## config.mk

```make
export PLATFORM = ihp-sg13g2
export DESIGN_NAME = ram_arbiter_flat
export DESIGN_NICKNAME = d
export VERILOG_FILES = /design/src/rtl/ram_pkg.sv /design/src/rtl/ram_arbiter_if.sv /design/src/rtl/ram_arbiter.sv /design/src/flat_wrapper.sv
export SDC_FILE = /design/constraint.sdc
export NUM_CORES = 1
export LEC_CHECK = 0
export BUFFER_PORTS_ARGS = -buffer_cell sg13g2_buf_2
export CORE_UTILIZATION = 38
export CTS_BUF_LIST = sg13g2_buf_2 sg13g2_buf_4 sg13g2_buf_8
export DETAILED_ROUTE_END_ITERATION = 7
export GPL_ROUTABILITY_DRIVEN = 0
export PLACE_DENSITY = 0.79
export SYNTH_ARGS = -nofsm -noshare
export SYNTH_HDL_FRONTEND = slang
export SYNTH_SLANG_ARGS = --single-unit
export TNS_END_PERCENT = 100
```

## constraint.sdc

```tcl
create_clock -name clk -period 1.98 [get_ports clk]
set_input_delay 0.099 -clock clk [delete_from_list [all_inputs] [get_ports clk]]
set_output_delay 0.099 -clock clk [all_outputs]
set_load 0.05 [all_outputs]
```

## src/rtl/ram_pkg.sv

```systemverilog
// Shared RAM command types and data-path widths for the ram block and its arbiter.
package ram_pkg;

  localparam int unsigned ADDRW      = 17;
  localparam int unsigned QUAD_WIDTH = 64;
  localparam int unsigned LONG_WIDTH = 32;

  typedef enum logic [1:0] {
    RAM_NOP   = 2'd0,
    RAM_LOAD  = 2'd1,
    RAM_STORE = 2'd2
  } ram_op_t;

  typedef enum logic [1:0] {
    RAM_BYTE = 2'd0,
    RAM_WORD = 2'd1,
    RAM_LONG = 2'd2,
    RAM_QUAD = 2'd3
  } ram_size_t;

endpackage

```

## src/rtl/ram_arbiter_if.sv

```systemverilog
// Bundle of the fetch port, data port and RAM-side port of ram_arbiter.
// slave: the arbiter's view. master: requesters plus the RAM.
interface ram_arbiter_if;
  import ram_pkg::*;

  // fetch port
  logic                  i_req;
  logic [ADDRW-1:0]      i_addr;
  logic                  i_gnt;
  logic                  i_rvalid;
  logic [LONG_WIDTH-1:0] i_rdata;
  logic                  i_err;

  // data port
  logic                  d_req;
  ram_op_t               d_op;
  ram_size_t             d_size;
  logic [ADDRW-1:0]      d_addr;
  logic [QUAD_WIDTH-1:0] d_wdata;
  logic                  d_gnt;
  logic                  d_rvalid;
  logic [QUAD_WIDTH-1:0] d_rdata;
  logic                  d_err;

  // RAM side
  ram_op_t               ram_op;
  ram_size_t             ram_size;
  logic [ADDRW-1:0]      ram_addr;
  logic [QUAD_WIDTH-1:0] ram_data_in;
  logic [QUAD_WIDTH-1:0] ram_data_out;

  logic                  busy;

  modport slave (
    input  i_req, i_addr,
    output i_gnt, i_rvalid, i_rdata, i_err,
    input  d_req, d_op, d_size, d_addr, d_wdata,
    output d_gnt, d_rvalid, d_rdata, d_err,
    output ram_op, ram_size, ram_addr, ram_data_in,
    input  ram_data_out,
    output busy
  );

  modport master (
    output i_req, i_addr,
    input  i_gnt, i_rvalid, i_rdata, i_err,
    output d_req, d_op, d_size, d_addr, d_wdata,
    input  d_gnt, d_rvalid, d_rdata, d_err,
    input  ram_op, ram_size, ram_addr, ram_data_in,
    output ram_data_out,
    input  busy
  );

endinterface

```

## src/rtl/ram_arbiter.sv

```systemverilog
// Two-port arbiter/sequencer sharing the single 64-bit RAM port between
// instruction fetch (long loads) and the data port (all sizes, load/store).
// One RAM op per grant; response registered two cycles after the grant.
// Misaligned accesses get an error response without touching the RAM.
// Optional: define RAM_ARB_RR_EN for round-robin arbitration instead of
// fixed data-port priority.
module ram_arbiter
  import ram_pkg::*;
(
  input  logic          clk,
  input  logic          rst,
  ram_arbiter_if.slave  bus
);

  typedef enum logic {
    S_IDLE = 1'b0,
    S_WAIT = 1'b1
  } state_t;

  state_t                state;
  state_t                state_n;
  logic                  owner_d;      // 1: data port owns the in-flight op
  logic                  owner_d_n;
  logic                  owner_st;     // in-flight data op is a store
  logic                  owner_st_n;

  logic                  i_rvalid_n;
  logic                  i_err_n;
  logic [LONG_WIDTH-1:0] i_rdata_n;
  logic                  d_rvalid_n;
  logic                  d_err_n;
  logic [QUAD_WIDTH-1:0] d_rdata_n;

  logic                  d_elig;
  logic                  pick_d;
  logic                  d_aligned;
  logic                  i_aligned;

  // Natural alignment check on the low address bits.
  function automatic logic is_aligned(input ram_size_t size, input logic [2:0] lo);
    logic ok;
    case (size)
      RAM_QUAD: ok = (lo == 3'b000);
      RAM_LONG: ok = (lo[1:0] == 2'b00);
      RAM_WORD: ok = (lo[0] == 1'b0);
      default:  ok = 1'b1;
    endcase
    return ok;
  endfunction

  assign d_elig    = bus.d_req && ((bus.d_op == RAM_LOAD) || (bus.d_op == RAM_STORE));
  assign d_aligned = is_aligned(bus.d_size, bus.d_addr[2:0]);
  assign i_aligned = is_aligned(RAM_LONG, bus.i_addr[2:0]);
  assign bus.busy  = (state == S_WAIT);

`ifdef RAM_ARB_RR_EN
  logic last_d;  // 1: data port won the most recent grant

  // Track the last winner, misaligned grants included.
  always_ff @(posedge clk or posedge rst) begin
    if (rst) begin
      last_d <= 1'b0;
    end else if (bus.i_gnt || bus.d_gnt) begin
      last_d <= bus.d_gnt;
    end
  end

  assign pick_d = d_elig && !(bus.i_req && last_d);
`else
  assign pick_d = d_elig;
`endif

  // State, ownership and registered responses.
  always_ff @(posedge clk or posedge rst) begin
    if (rst) begin
      state        <= S_IDLE;
      owner_d      <= 1'b0;
      owner_st     <= 1'b0;
      bus.i_rvalid <= 1'b0;
      bus.i_err    <= 1'b0;
      bus.i_rdata  <= '0;
      bus.d_rvalid <= 1'b0;
      bus.d_err    <= 1'b0;
      bus.d_rdata  <= '0;
    end else begin
      state        <= state_n;
      owner_d      <= owner_d_n;
      owner_st     <= owner_st_n;
      bus.i_rvalid <= i_rvalid_n;
      bus.i_err    <= i_err_n;
      bus.i_rdata  <= i_rdata_n;
      bus.d_rvalid <= d_rvalid_n;
      bus.d_err    <= d_err_n;
      bus.d_rdata  <= d_rdata_n;
    end
  end

  // Arbitration, RAM command drive and next response.
  always_comb begin
    state_n         = state;
    owner_d_n       = owner_d;
    owner_st_n      = owner_st;
    bus.i_gnt       = 1'b0;
    bus.d_gnt       = 1'b0;
    bus.ram_op      = RAM_NOP;
    bus.ram_size    = RAM_BYTE;
    bus.ram_addr    = '0;
    bus.ram_data_in = '0;
    i_rvalid_n      = 1'b0;
    i_err_n         = 1'b0;
    i_rdata_n       = '0;
    d_rvalid_n      = 1'b0;
    d_err_n         = 1'b0;
    d_rdata_n       = '0;

    case (state)
      S_IDLE: begin
        if (!rst) begin
          if (pick_d) begin
            bus.d_gnt  = 1'b1;
            owner_d_n  = 1'b1;
            owner_st_n = (bus.d_op == RAM_STORE);
            if (d_aligned) begin
              bus.ram_op      = bus.d_op;
              bus.ram_size    = bus.d_size;
              bus.ram_addr    = bus.d_addr;
              bus.ram_data_in = bus.d_wdata;
              state_n         = S_WAIT;
            end else begin
              d_rvalid_n = 1'b1;
              d_err_n    = 1'b1;
            end
          end else if (bus.i_req) begin
            bus.i_gnt  = 1'b1;
            owner_d_n  = 1'b0;
            owner_st_n = 1'b0;
            if (i_aligned) begin
              bus.ram_op   = RAM_LOAD;
              bus.ram_size = RAM_LONG;
              bus.ram_addr = bus.i_addr;
              state_n      = S_WAIT;
            end else begin
              i_rvalid_n = 1'b1;
              i_err_n    = 1'b1;
            end
          end
        end
      end

      S_WAIT: begin
        // RAM output reflects the address registered at the grant edge.
        state_n = S_IDLE;
        if (owner_d) begin
          d_rvalid_n = 1'b1;
          d_rdata_n  = owner_st ? '0 : bus.ram_data_out;
        end else begin
          i_rvalid_n = 1'b1;
          i_rdata_n  = bus.ram_data_out[LONG_WIDTH-1:0];
        end
      end

      default: state_n = S_IDLE;
    endcase
  end

endmodule

```

## src/flat_wrapper.sv

```systemverilog
// flat-port wrapper written by rule: the top's interface ports become plain ports
module ram_arbiter_flat import ram_pkg::*;
  (clk, rst, bus_i_req, bus_i_addr, bus_i_gnt, bus_i_rvalid, bus_i_rdata, bus_i_err, bus_d_req, bus_d_op, bus_d_size, bus_d_addr, bus_d_wdata, bus_d_gnt, bus_d_rvalid, bus_d_rdata, bus_d_err, bus_ram_op, bus_ram_size, bus_ram_addr, bus_ram_data_in, bus_ram_data_out, bus_busy);
  ram_arbiter_if bus_i ();
  input  logic clk;
  input  logic rst;
  input wire logic [$bits(bus_i.i_req)-1:0] bus_i_req;
  input wire logic [$bits(bus_i.i_addr)-1:0] bus_i_addr;
  output wire logic [$bits(bus_i.i_gnt)-1:0] bus_i_gnt;
  output wire logic [$bits(bus_i.i_rvalid)-1:0] bus_i_rvalid;
  output wire logic [$bits(bus_i.i_rdata)-1:0] bus_i_rdata;
  output wire logic [$bits(bus_i.i_err)-1:0] bus_i_err;
  input wire logic [$bits(bus_i.d_req)-1:0] bus_d_req;
  input wire logic [$bits(bus_i.d_op)-1:0] bus_d_op;
  input wire logic [$bits(bus_i.d_size)-1:0] bus_d_size;
  input wire logic [$bits(bus_i.d_addr)-1:0] bus_d_addr;
  input wire logic [$bits(bus_i.d_wdata)-1:0] bus_d_wdata;
  output wire logic [$bits(bus_i.d_gnt)-1:0] bus_d_gnt;
  output wire logic [$bits(bus_i.d_rvalid)-1:0] bus_d_rvalid;
  output wire logic [$bits(bus_i.d_rdata)-1:0] bus_d_rdata;
  output wire logic [$bits(bus_i.d_err)-1:0] bus_d_err;
  output wire logic [$bits(bus_i.ram_op)-1:0] bus_ram_op;
  output wire logic [$bits(bus_i.ram_size)-1:0] bus_ram_size;
  output wire logic [$bits(bus_i.ram_addr)-1:0] bus_ram_addr;
  output wire logic [$bits(bus_i.ram_data_in)-1:0] bus_ram_data_in;
  input wire logic [$bits(bus_i.ram_data_out)-1:0] bus_ram_data_out;
  output wire logic [$bits(bus_i.busy)-1:0] bus_busy;
  assign bus_i.i_req = bus_i_req;
  assign bus_i.i_addr = bus_i_addr;
  assign bus_i_gnt = bus_i.i_gnt;
  assign bus_i_rvalid = bus_i.i_rvalid;
  assign bus_i_rdata = bus_i.i_rdata;
  assign bus_i_err = bus_i.i_err;
  assign bus_i.d_req = bus_d_req;
  assign bus_i.d_op = bus_d_op;
  assign bus_i.d_size = bus_d_size;
  assign bus_i.d_addr = bus_d_addr;
  assign bus_i.d_wdata = bus_d_wdata;
  assign bus_d_gnt = bus_i.d_gnt;
  assign bus_d_rvalid = bus_i.d_rvalid;
  assign bus_d_rdata = bus_i.d_rdata;
  assign bus_d_err = bus_i.d_err;
  assign bus_ram_op = bus_i.ram_op;
  assign bus_ram_size = bus_i.ram_size;
  assign bus_ram_addr = bus_i.ram_addr;
  assign bus_ram_data_in = bus_i.ram_data_in;
  assign bus_i.ram_data_out = bus_ram_data_out;
  assign bus_busy = bus_i.busy;
  ram_arbiter u_core (.clk(clk), .rst(rst), .bus(bus_i));
endmodule
```

Word-level counts from Yosys, hierarchy flattened. Index checks and enable logic that the tools add are counted.

Equal/unequal tests: 5. Multiplexer cells: 57. Bitwise operators: 3. Reductions and logical operators: 7.

Operator list (count): $mux W64 (7); $mux W17 (6); $mux W32 (2); $mux W1 (27); $mux W2 (11); $eq A2 B2 Y1 const B (3); $pmux W1 S2 (3); $eq A2 B1 Y1 const B (2); $logic_not A2 Y1 (2); $logic_not A3 Y1 (1); $not A1 Y1 (3); $pmux W1 S3 (1); $reduce_and A3 Y1 (1); $reduce_bool A2 Y1 (1); $logic_and A1 B1 Y1 (1); $logic_or A1 B1 Y1 (1).

Bits in registers: 103.

Depth between registers and ports, before layout. Gate-level depths: netlist (run 1).

Depth after elaboration: 6. Depth in mapped cells: 8.

Least setup slack after synthesis (run 1). No wires, ideal clock.

Path type: register to output. From: register u_core.state (netlist: u_core.bus.busy). To: output port bus_ram_addr[10]. Data arrival time: 1341 ps. Required time: 1881 ps. Path slack: 540 ps. Stages on the path, launching flop included: 7. Buffers on the path: 2. Path through: dfrbpq_1 nor2_2 and3_1 buf_8 buf_1 nand3_1 o21ai_1.

Word-level cells in the longest chain between the ends: 1.

Ends and longest elaborated chain: start: declaration (RTL line ram_arbiter.sv:20) `state_t state;`; start signal: assignment (RTL line ram_arbiter.sv:86) `state <= state_n;`; $mux W17 (RTL line ram_arbiter.sv:116) `case (state)`; end: declaration (RTL line flat_wrapper.sv:24) `output wire logic [$bits(bus_i.ram_addr)-1:0] bus_ram_addr;`.

No other way between the ends.

Worst setup path after layout (run 1).
From: register u_core.state (netlist: u_core.bus.busy). To: output port bus_ram_data_in[27].

Word-level cells in the longest chain between the ends: 1.

Ends and longest elaborated chain: $mux W64 (RTL line ram_arbiter.sv:116); end: declaration (RTL line flat_wrapper.sv:25) `output wire logic [$bits(bus_i.ram_data_in)-1:0] bus_ram_data_in;`.

No other way between the ends.

==> reports/results.txt, run 1 <==
Status -> finished, violations left
Failing checks -> fanout limit
Post-CTS Hold Buffers -> 0
Synthesized area per cell -> 20.4 um^2
Syn-to-layout area delta -> 51.1%
Fin Hold WS -> 0.0175 ns
Final TNS setup -> 0 ns
Via count -> 3942
Initial DRC count -> 180
Post-route ant nets -> 0
Fin crit period -> 1.78 ns
Unique masters post-synth -> 24
Ports -> 358
Drt total wl -> 23300 um
GRT Overall Usage -> 0.0963
Startpoint Class -> register
Mapped Area -> 7600 um^2
Max Used Layer -> Metal5
Clock Tree Buf Depth -> 2
Max-fanout violation count -> 1
Row count -> 37
Hold Path Cell Cnt -> 2
Max Cap Violations -> 0
Fillers -> 1036
Reg2reg start -> u_core.bus.busy$_DFF_PP0_
N_taps -> 0
WL/cell -> 29.5 um
Max_slew headroom -> 0.826
Post-route cell area -> 11500 um^2
Worst hold endpoint -> u_core.bus.d_rdata[55]$_DFF_PP0_
Slew @ Worst Pin -> 0.437 ns
Post-synthesis instance total -> 372
Worst Hold Launch -> bus_ram_data_out[55]
RSZ-0062 raised after global routing -> false
Worst reg-to-reg path cell count -> 5
First-pass GRT wire length -> 32900 um
Worst EP arrival -> 1.68 ns
Number of global-route vias before repair -> 4133
Finish-stage setup viols -> 0
Post-CTS Setup Bufs -> 0
Clock latency on the worst-skew pair -> 0.23 ns
Hold WC Path Type -> input pin to register
Mux contribution to synthesized area -> 0
Root Driver -> buf_8
Max Fclk -> 0.562 GHz
Largest family of logic cells by synthesized area -> simple AND/OR/NAND/NOR gates
FF+latch area -> 5050 um^2
Max rail drop VDD -> 0.0105 V
Final period util -> 0.899
Largest net degree at the start of global routing -> 17
Pwr dens -> 393 nW/um^2
Reg2reg end -> u_core.bus.d_rdata[21]$_DFF_PP0_
Core ar. -> 19700 um^2
Vias per cell -> 4.98
Share of layout cells above drive strength 1 -> 0.483
Post-synthesis compound-gate area fraction -> 0.0308
Antenna diodes -> 0
Initial antenna violation count -> 0
Detailed placer's ending HPWL -> 19900 um
Max Slew Vio Count -> 0
Die Span X -> 176 um
Syn nets -> 542
Layout Skew -> 0.00355 ns
Multi-input logic area -> 2090 um^2
Register area share after synthesis -> 0.664
Worst Path Required -> 1.88 ns
WL Metal2 -> 12700 um
DIE HEIGHT -> 176 um
Nets@finish -> 954
Clock transition at path regs -> 0.03 ns
Worst Path Max Fanout -> 8
R2r setup slk -> 0.68 ns
Post-Place Setup Slack -> 0.435 ns
TritonCTS buffer count -> 17
Setup WS post-layout -> 0.200 ns
Post-synthesis simple-gate area fraction -> 0.243
Synth Register Bits -> 103
Die area -> 31100 um^2
Metal4 WL post-DR -> 455 um
IO buf count -> 357
# resized after CTS -> 0
Yosys warns -> 1
CP Class -> register to primary output
# DRC -> 0
DR WL Metal3 -> 10100 um
H-tree levels -> 4
Post-synthesis xor/xnor area fraction -> 0.00191
DR pass1 iterations -> 4
Placed cell area -> 10900 um^2
CP endpoint kind -> primary output
CTS tree -> built
LEAKAGE -> 609 nW
Clk sinks -> 103
Fin. Hold Viols -> 0
Congestion Overflow GR -> 0
Initial core utilization -> 0.385
flip-flops by register name (all words and copies together), names as in the netlist:
register / cells
u_core.bus.d_rdata: 64
u_core.bus.i_rdata: 32
u_core.bus.busy: 1
u_core.bus.d_err: 1
u_core.bus.d_rvalid: 1
u_core.bus.i_err: 1
u_core.bus.i_rvalid: 1
u_core.owner_d: 1
u_core.owner_st: 1
cell usage after synthesis:
cell,number,area [um^2]
nand3b_1,1,12.7
a22oi_1,1,10.8
nor3_1,1,9.07
buf_8,7,165
nand3_1,17,154
nand2b_1,3,27.2
buf_2,2,18.1
dfrbpq_1,103,5050
a21oi_1,1,9.07
and2_2,1,10.9
nand4_1,1,10.9
xor2_1,1,14.5
a21o_1,4,50.8
buf_1,14,102
inv_1,16,87.1
nor2b_1,3,27.2
o21ai_1,18,163
buf_16,2,90.7
and3_1,1,12.7
and2_1,165,1500
nor2_2,1,10.9
or2_1,3,27.2
nand2_1,3,21.8
nor2_1,3,21.8
cell usage in the layout (no fill, tap or decap), drive strengths merged:
| cell | Yosys | layout |
|---|---|---|
| and3 | 1 | 1 |
| nand2 | 3 | 3 |
| nand3 | 17 | 17 |
| a22oi | 1 | 1 |
| and2 | 166 | 166 |
| buf | 25 | 426 |
| inv | 16 | 25 |
| xor2 | 1 | 1 |
| nor2 | 4 | 4 |
| nand2b | 3 | 3 |
| nand3b | 1 | 1 |
| nor3 | 1 | 1 |
| dfrbpq | 103 | 103 |
| dlygate4sd3 | 0 | 9 |
| or2 | 3 | 3 |
| nand4 | 1 | 1 |
| o21ai | 18 | 18 |
| nor2b | 3 | 3 |
| a21oi | 1 | 1 |
| a21o | 4 | 4 |
layer usage:
layer,vias up,global-route usage
Metal5,-,0
Metal4,2,0.00291
Metal3,69,0.152
Metal1,2067,-
Metal2,1804,0.240
power breakdown:
part | total, mW | internal, mW | switching, mW
Combinational | 0.474 | 0.189 | 0.285
Sequential | 2.90 | 2.88 | 0.0118
Clock | 1.14 | 0.640 | 0.500
Total | 4.51 | 3.71 | 0.797
cell type report:
| class | count | area share |
|---|---|---|
| clock buffers | 17 | 0.0349 |
| clock inverters | 9 | 0.00427 |
| inverters | 16 | 0.00774 |
| multi-input cells | 228 | 0.182 |
| flip-flops and latches | 103 | 0.439 |
| repair buffers | 418 | 0.331 |
through the flow:
stage	instances	util	power, mW
after global routing	791	0.582	4.64
after global placement	756	0.552	3.38
after CTS	782	0.574	4.52
final	791	0.582	4.51
after detailed placement	756	0.552	3.39
after floorplan	372	-	3.18
worst max-delay path, stage by stage, from the launching register on:
cell	delay, ns
dfrbpq_1	0.21
nor2_2	0.14
and3_1	0.23
and2_2	0.18
buf_1	0.16
buf_1	0.17
buf_1	0.13
and2_1	0.10
buf_2	0.14
worst max-delay path by stage:
stage	start	end	slack, ns	depth (start not counted)
after floorplan	u_core.bus.busy$_DFF_PP0_	bus_ram_addr[10]	0.54	6
after global placement	u_core.bus.busy$_DFF_PP0_	bus_ram_data_in[27]	0.51	8
after detailed placement	u_core.bus.busy$_DFF_PP0_	bus_ram_data_in[42]	0.43	8
after CTS	u_core.bus.busy$_DFF_PP0_	bus_ram_data_in[27]	0.17	8
after global routing	u_core.bus.busy$_DFF_PP0_	bus_ram_data_in[42]	0.03	8
final	u_core.bus.busy$_DFF_PP0_	bus_ram_data_in[27]	0.20	8
logic make-up after synthesis:
logic type	Yosys count
XOR/XNOR	1
buffers and inverters	41
flip-flops	103
AND/OR/NAND/NOR	203
AO/OA/AOI/OAI	24
Power figures use the tool's default switching activity.
==> run 2: changes to the inputs <==
- CORE_UTILIZATION: 38 -> 46
- PLACE_DENSITY: 0.79 -> 0.9
- clock period: 1.98 -> 2.05 ns (I/O delays scaled with it)
==> run 2 against run 1 <==
Net effect: the flow still finishes with violations (fanout limit); first-iteration DRC count up 140%; critical path depth rose by 2; clock skew rose by 0.014 ns; setup slack lost 0.021 ns; die area is 14% lower; critical path type is now input pin to primary output; largest cell class unchanged; largest power group unchanged; highest routed layer unchanged.
==> reports/results.txt, run 2 (synthesis gave the netlist of run 1 again) <==
Initial DRC count -> 429
Fin crit period -> 1.87 ns
Status -> finished, violations left
Core ar. -> 16000 um^2
Initial antenna violation count -> 0
RSZ-0062 raised after global routing -> false
Congestion Overflow GR -> 0
Detailed placer's ending HPWL -> 21000 um
Antenna diodes -> 0
Top flop regs -> u_core.bus.d_rdata x64, u_core.bus.i_rdata x32
Fin Hold WS -> 0.0113 ns
Failing checks -> fanout limit
N_taps -> 0
Initial core utilization -> 0.475
Max rail drop VDD -> 0.00428 V
Final TNS setup -> 0 ns
Root Driver -> buf_4
Worst hold endpoint -> u_core.bus.i_err$_DFF_PP0_
Final period util -> 0.913
Max Used Layer -> Metal5
Max Slew Vio Count -> 0
Clock latency on the worst-skew pair -> 0.35 ns
Vias per cell -> 5.76
Clk sinks -> 103
Finished Layout Cells -> 847
Worst Path Max Fanout -> 8
Via count -> 4882
Startpoint Class -> input pin
R2r setup slk -> 0.73 ns
Commonest non-fill, non-tap cells in the layout -> buf_2 (359), and2_1 (165), dfrbpq_1 (103)
Hold WC Path Type -> input pin to register
WL/cell -> 36.8 um
Max_slew headroom -> 0.853
Drt total wl -> 31200 um
Post-route cell area -> 12400 um^2
H-tree levels -> 4
Die area -> 26700 um^2
Share of layout cells above drive strength 1 -> 0.449
Die Span X -> 164 um
Comb power frac -> 0.121
Finish-stage setup viols -> 0
DIE HEIGHT -> 164 um
Worst Path Required -> 1.95 ns
TritonCTS buffer count -> 17
WL Metal2 -> 17200 um
Worst reg-to-reg path cell count -> 5
Clock transition at path regs -> 0.04 ns
First-pass GRT wire length -> 42400 um
Worst EP arrival -> 1.77 ns
DR WL Metal3 -> 11800 um
Reg2reg end -> u_core.bus.d_rdata[6]$_DFF_PP0_
CTS tree -> built
Max Fclk -> 0.534 GHz
Pint -> 3.62 mW
Clock Tree Buf Depth -> 2
# DRC -> 0
Nets@finish -> 1010
Pwr dens -> 364 nW/um^2
Post-CTS Hold Buffers -> 65
Most common cell after layout, fill and taps aside -> buf_2
Post-CTS Setup Bufs -> 0
Row count -> 33
Hold Path Cell Cnt -> 3
LEAKAGE -> 354 nW
Post-route ant nets -> 0
DR pass1 iterations -> 5
Worst Hold Launch -> bus_i_req
Largest net degree at the start of global routing -> 17
Sw frac -> 0.195
Reg2reg start -> u_core.bus.busy$_DFF_PP0_
Ports -> 358
Placed cell area -> 10900 um^2
Slew @ Worst Pin -> 0.370 ns
Syn-to-layout area delta -> 62.7%
Switch Pwr -> 0.879 mW
Placed Cells -> 756
CP Class -> input pin to primary output
Max FFs per register -> 64
Largest Register -> u_core.bus.d_rdata
Clk pwr share -> 0.258
CP endpoint kind -> primary output
Pwr Total -> 4.50 mW
Fillers -> 582
Fin. Hold Viols -> 0
Number of global-route vias before repair -> 4683
# resized after CTS -> 0
GRT Overall Usage -> 0.151
Metal4 WL post-DR -> 2230 um
Layout Skew -> 0.0173 ns
Max-fanout violation count -> 1
Max Cap Violations -> 0
Fraction of power consumed by sequential logic -> 0.621
IO buf count -> 357
run 2: critical path: stages:
cell and delay, ns:
dlygate4sd3_1 0.35, buf_2 0.09, xor2_1 0.15, and3_1 0.21
and2_2 0.16, buf_1 0.16, buf_1 0.14, buf_1 0.14
and2_1 0.12, buf_2 0.15
run 2: layout make-up:
| type | count | area, um^2 | share of cell area |
|---|---|---|---|
| Sequential cell | 103 | 5050 | 0.408 |
| Clock buffer | 17 | 392 | 0.0317 |
| Inverter | 16 | 88.9 | 0.00719 |
| Timing Repair Buffer | 474 | 4700 | 0.380 |
| Multi-Input combinational cell | 228 | 2090 | 0.169 |
| Clock inverter | 9 | 49.0 | 0.00396 |
run 2: how the worst max path moves through the flow:
stage | to | start
6_report | bus_ram_data_in[9] | bus_d_op[0]
5_1_grt | bus_ram_data_in[9] | u_core.bus.busy$_DFF_PP0_
4_1_cts | bus_ram_data_in[9] | u_core.bus.busy$_DFF_PP0_
3_5_place_dp | bus_ram_data_in[9] | u_core.bus.busy$_DFF_PP0_
3_3_place_gp | bus_ram_data_in[40] | u_core.bus.busy$_DFF_PP0_
2_1_floorplan | bus_ram_addr[10] | u_core.bus.busy$_DFF_PP0_
run 2: power by group through the flow:
stage	clock network [mW]	registers, mW	logic [mW]
after detailed placement	0	2.82	0.449
after CTS	1.10	2.79	0.531
final	1.16	2.80	0.546
after global routing	1.24	2.80	0.574
after global placement	0	2.82	0.437
after floorplan	0	2.90	0.169
run 2: stage by stage:
step,worst slack [ns],utilization
6_report,0.179,0.773
5_1_grt,0.0139,0.773
4_1_cts,0.168,0.773
3_5_place_dp,0.532,0.679
3_3_place_gp,0.662,0.679
2_1_floorplan,0.607,-
run 2: routing by layer:
layer	global-route usage	vias up
Metal5	0	-
Metal4	0.0106	8
Metal3	0.199	258
Metal2	0.423	2441
Metal1	-	2175
==> run 3: changes to the inputs <==
- clock period: 2.05 -> 2.4 ns (I/O delays scaled with it)
==> run 3 against run 2 <==
Net effect: the flow still finishes with violations (fanout limit); sequential cell count did not move; register-to-register slack improved by 0.29 ns; die area did not move; clock power fell by 17%; hold slack improved by 0.020 ns; final cell count fell by 0.47%; power fell by 15%; clock skew fell by 0.011 ns; critical path type unchanged.
==> reports/results.txt, run 3 (synthesis gave the netlist of run 1 again) <==
Crit path cell chain -> dlygate4sd3_1 -> buf_2 -> xor2_1 -> and3_1 -> and2_2 -> buf_1 -> buf_1 -> buf_1 -> and2_1 -> buf_2
N_taps -> 0
Status -> finished, violations left
Core Util, Final -> 0.770
Initial core utilization -> 0.475
Setup crit start -> bus_d_op[0]
Die Span X -> 164 um
Post-route ant nets -> 0
Max FFs per register -> 64
Share of layout cells above drive strength 1 -> 0.446
Root Driver -> buf_4
Reg2reg start -> u_core.bus.busy$_DFF_PP0_
Drt total wl -> 30400 um
Clock Tree Buf Depth -> 2
Worst EP arrival -> 1.82 ns
Most common cell after layout, fill and taps aside -> buf_2
CP endpoint kind -> primary output
Pwr Total -> 3.81 mW
Crit path top cell by count -> buf_1
First-pass GRT wire length -> 41600 um
Row count -> 33
Worst Hold Launch -> bus_i_req
CTS tree -> built
CP max stage delay -> 0.35 ns
Final period util -> 0.809
Clock latency on the worst-skew pair -> 0.34 ns
Setup WS post-layout -> 0.458 ns
FF+latch area -> 5050 um^2
Fin crit period -> 1.94 ns
Post-Place Setup Slack -> 0.838 ns
Fin Hold WS -> 0.0309 ns
R2r setup slk -> 1.02 ns
LEAKAGE -> 363 nW
DIE HEIGHT -> 164 um
Max-fanout violation count -> 1
Final TNS setup -> 0 ns
Die area -> 26700 um^2
Worst Path Max Fanout -> 8
IO buf count -> 357
Via count -> 4811
GRT Overall Usage -> 0.147
Slew @ Worst Pin -> 0.316 ns
Largest net degree at the start of global routing -> 17
Congestion Overflow GR -> 0
DR pass1 iterations -> 5
Max rail drop VDD -> 0.00295 V
Initial DRC count -> 329
Detailed placer's ending HPWL -> 21000 um
Core ar. -> 16000 um^2
# resized after CTS -> 0
TritonCTS buffer count -> 17
Clk sinks -> 103
Initial antenna violation count -> 0
Finish-stage setup viols -> 0
H-tree levels -> 4
Top flop regs -> u_core.bus.d_rdata x64, u_core.bus.i_rdata x32
Max Fclk -> 0.515 GHz
# DRC -> 0
Vias per cell -> 5.71
Largest Register -> u_core.bus.d_rdata
Layout Skew -> 0.00665 ns
Fillers -> 569
RSZ-0062 raised after global routing -> false
Slowest cell on crit path -> dlygate4sd3_1
Startpoint Class -> input pin
Max Slew Vio Count -> 0
Failing checks -> fanout limit
CP Class -> input pin to primary output
Number of global-route vias before repair -> 4600
Max_slew headroom -> 0.874
Hold WC Path Type -> input pin to register
WL/cell -> 36.0 um
Syn-to-layout area delta -> 62.0%
Ports -> 358
Fin. Hold Viols -> 0
Max Cap Violations -> 0
Multi-input logic area -> 2090 um^2
Pwr dens -> 309 nW/um^2
Commonest non-fill, non-tap cells in the layout -> buf_2 (357), and2_1 (165), dfrbpq_1 (103)
Antenna diodes -> 0
Clock transition at path regs -> 0.04 ns
Nets@finish -> 1006
Worst Path Required -> 2.28 ns
[run 3: cell types whose count changed in the layout (fill, tap and decap cells not counted), sizes merged]
cell  delta
buf      -4
[run 3: critical path, delay by kind of cell]
family        cells  cell delay (ns)
xor+xnor          1             0.14
buf+inv           6             1.10
simple gates      3             0.46
[run 3: through the flow]
step	cell area [um^2]	std cells
2_1_floorplan	7600	372
3_5_place_dp	10800	752
3_3_place_gp	10800	752
5_1_grt	12300	843
4_1_cts	12300	843
6_report	12300	843
[run 3: power by group]
group,switching (mW),total (mW),internal (mW)
clock,0.444,0.960,0.515
sequential,0.0129,2.39,2.38
combinational,0.261,0.463,0.202
[run 3: routing by layer]
layer | global-route usage | up-vias | routed length [um]
Metal5 | 0 | - | 15
Metal2 | 0.415 | 2385 | 17300
Metal3 | 0.185 | 254 | 11000
Metal1 | - | 2170 | -
Metal4 | 0.0168 | 2 | 2070
[run 3: what timing repair did]
action                                 4_1_cts  5_1_grt
endpoints found under the hold margin       97        0
hold buffers                                65        0
setup buffers                                0        0
[run 3: path summary, 6_finish.rpt]
| kind | end | depth (start not counted) |
|---|---|---|
| min | u_core.bus.i_err$_DFF_PP0_ | 3 |
| max | bus_ram_data_in[39] | 10 |
| min reg2reg | u_core.owner_st$_DFFE_PP0P_ | 1 |
| min in group asynchronous | u_core.owner_st$_DFFE_PP0P_ | 2 |
| max in group asynchronous | u_core.bus.i_rdata[20]$_DFF_PP0_ | 5 |
| max reg2reg | u_core.bus.d_rdata[49]$_DFF_PP0_ | 6 |
[run 3: area by class of cell]
class | count | share of cell area
Sequential cell | 103 | 0.410
Timing Repair Buffer | 470 | 0.377
Multi-Input combinational cell | 228 | 0.170
Clock buffer | 17 | 0.0318
Inverter | 16 | 0.00707
Clock inverter | 9 | 0.00398
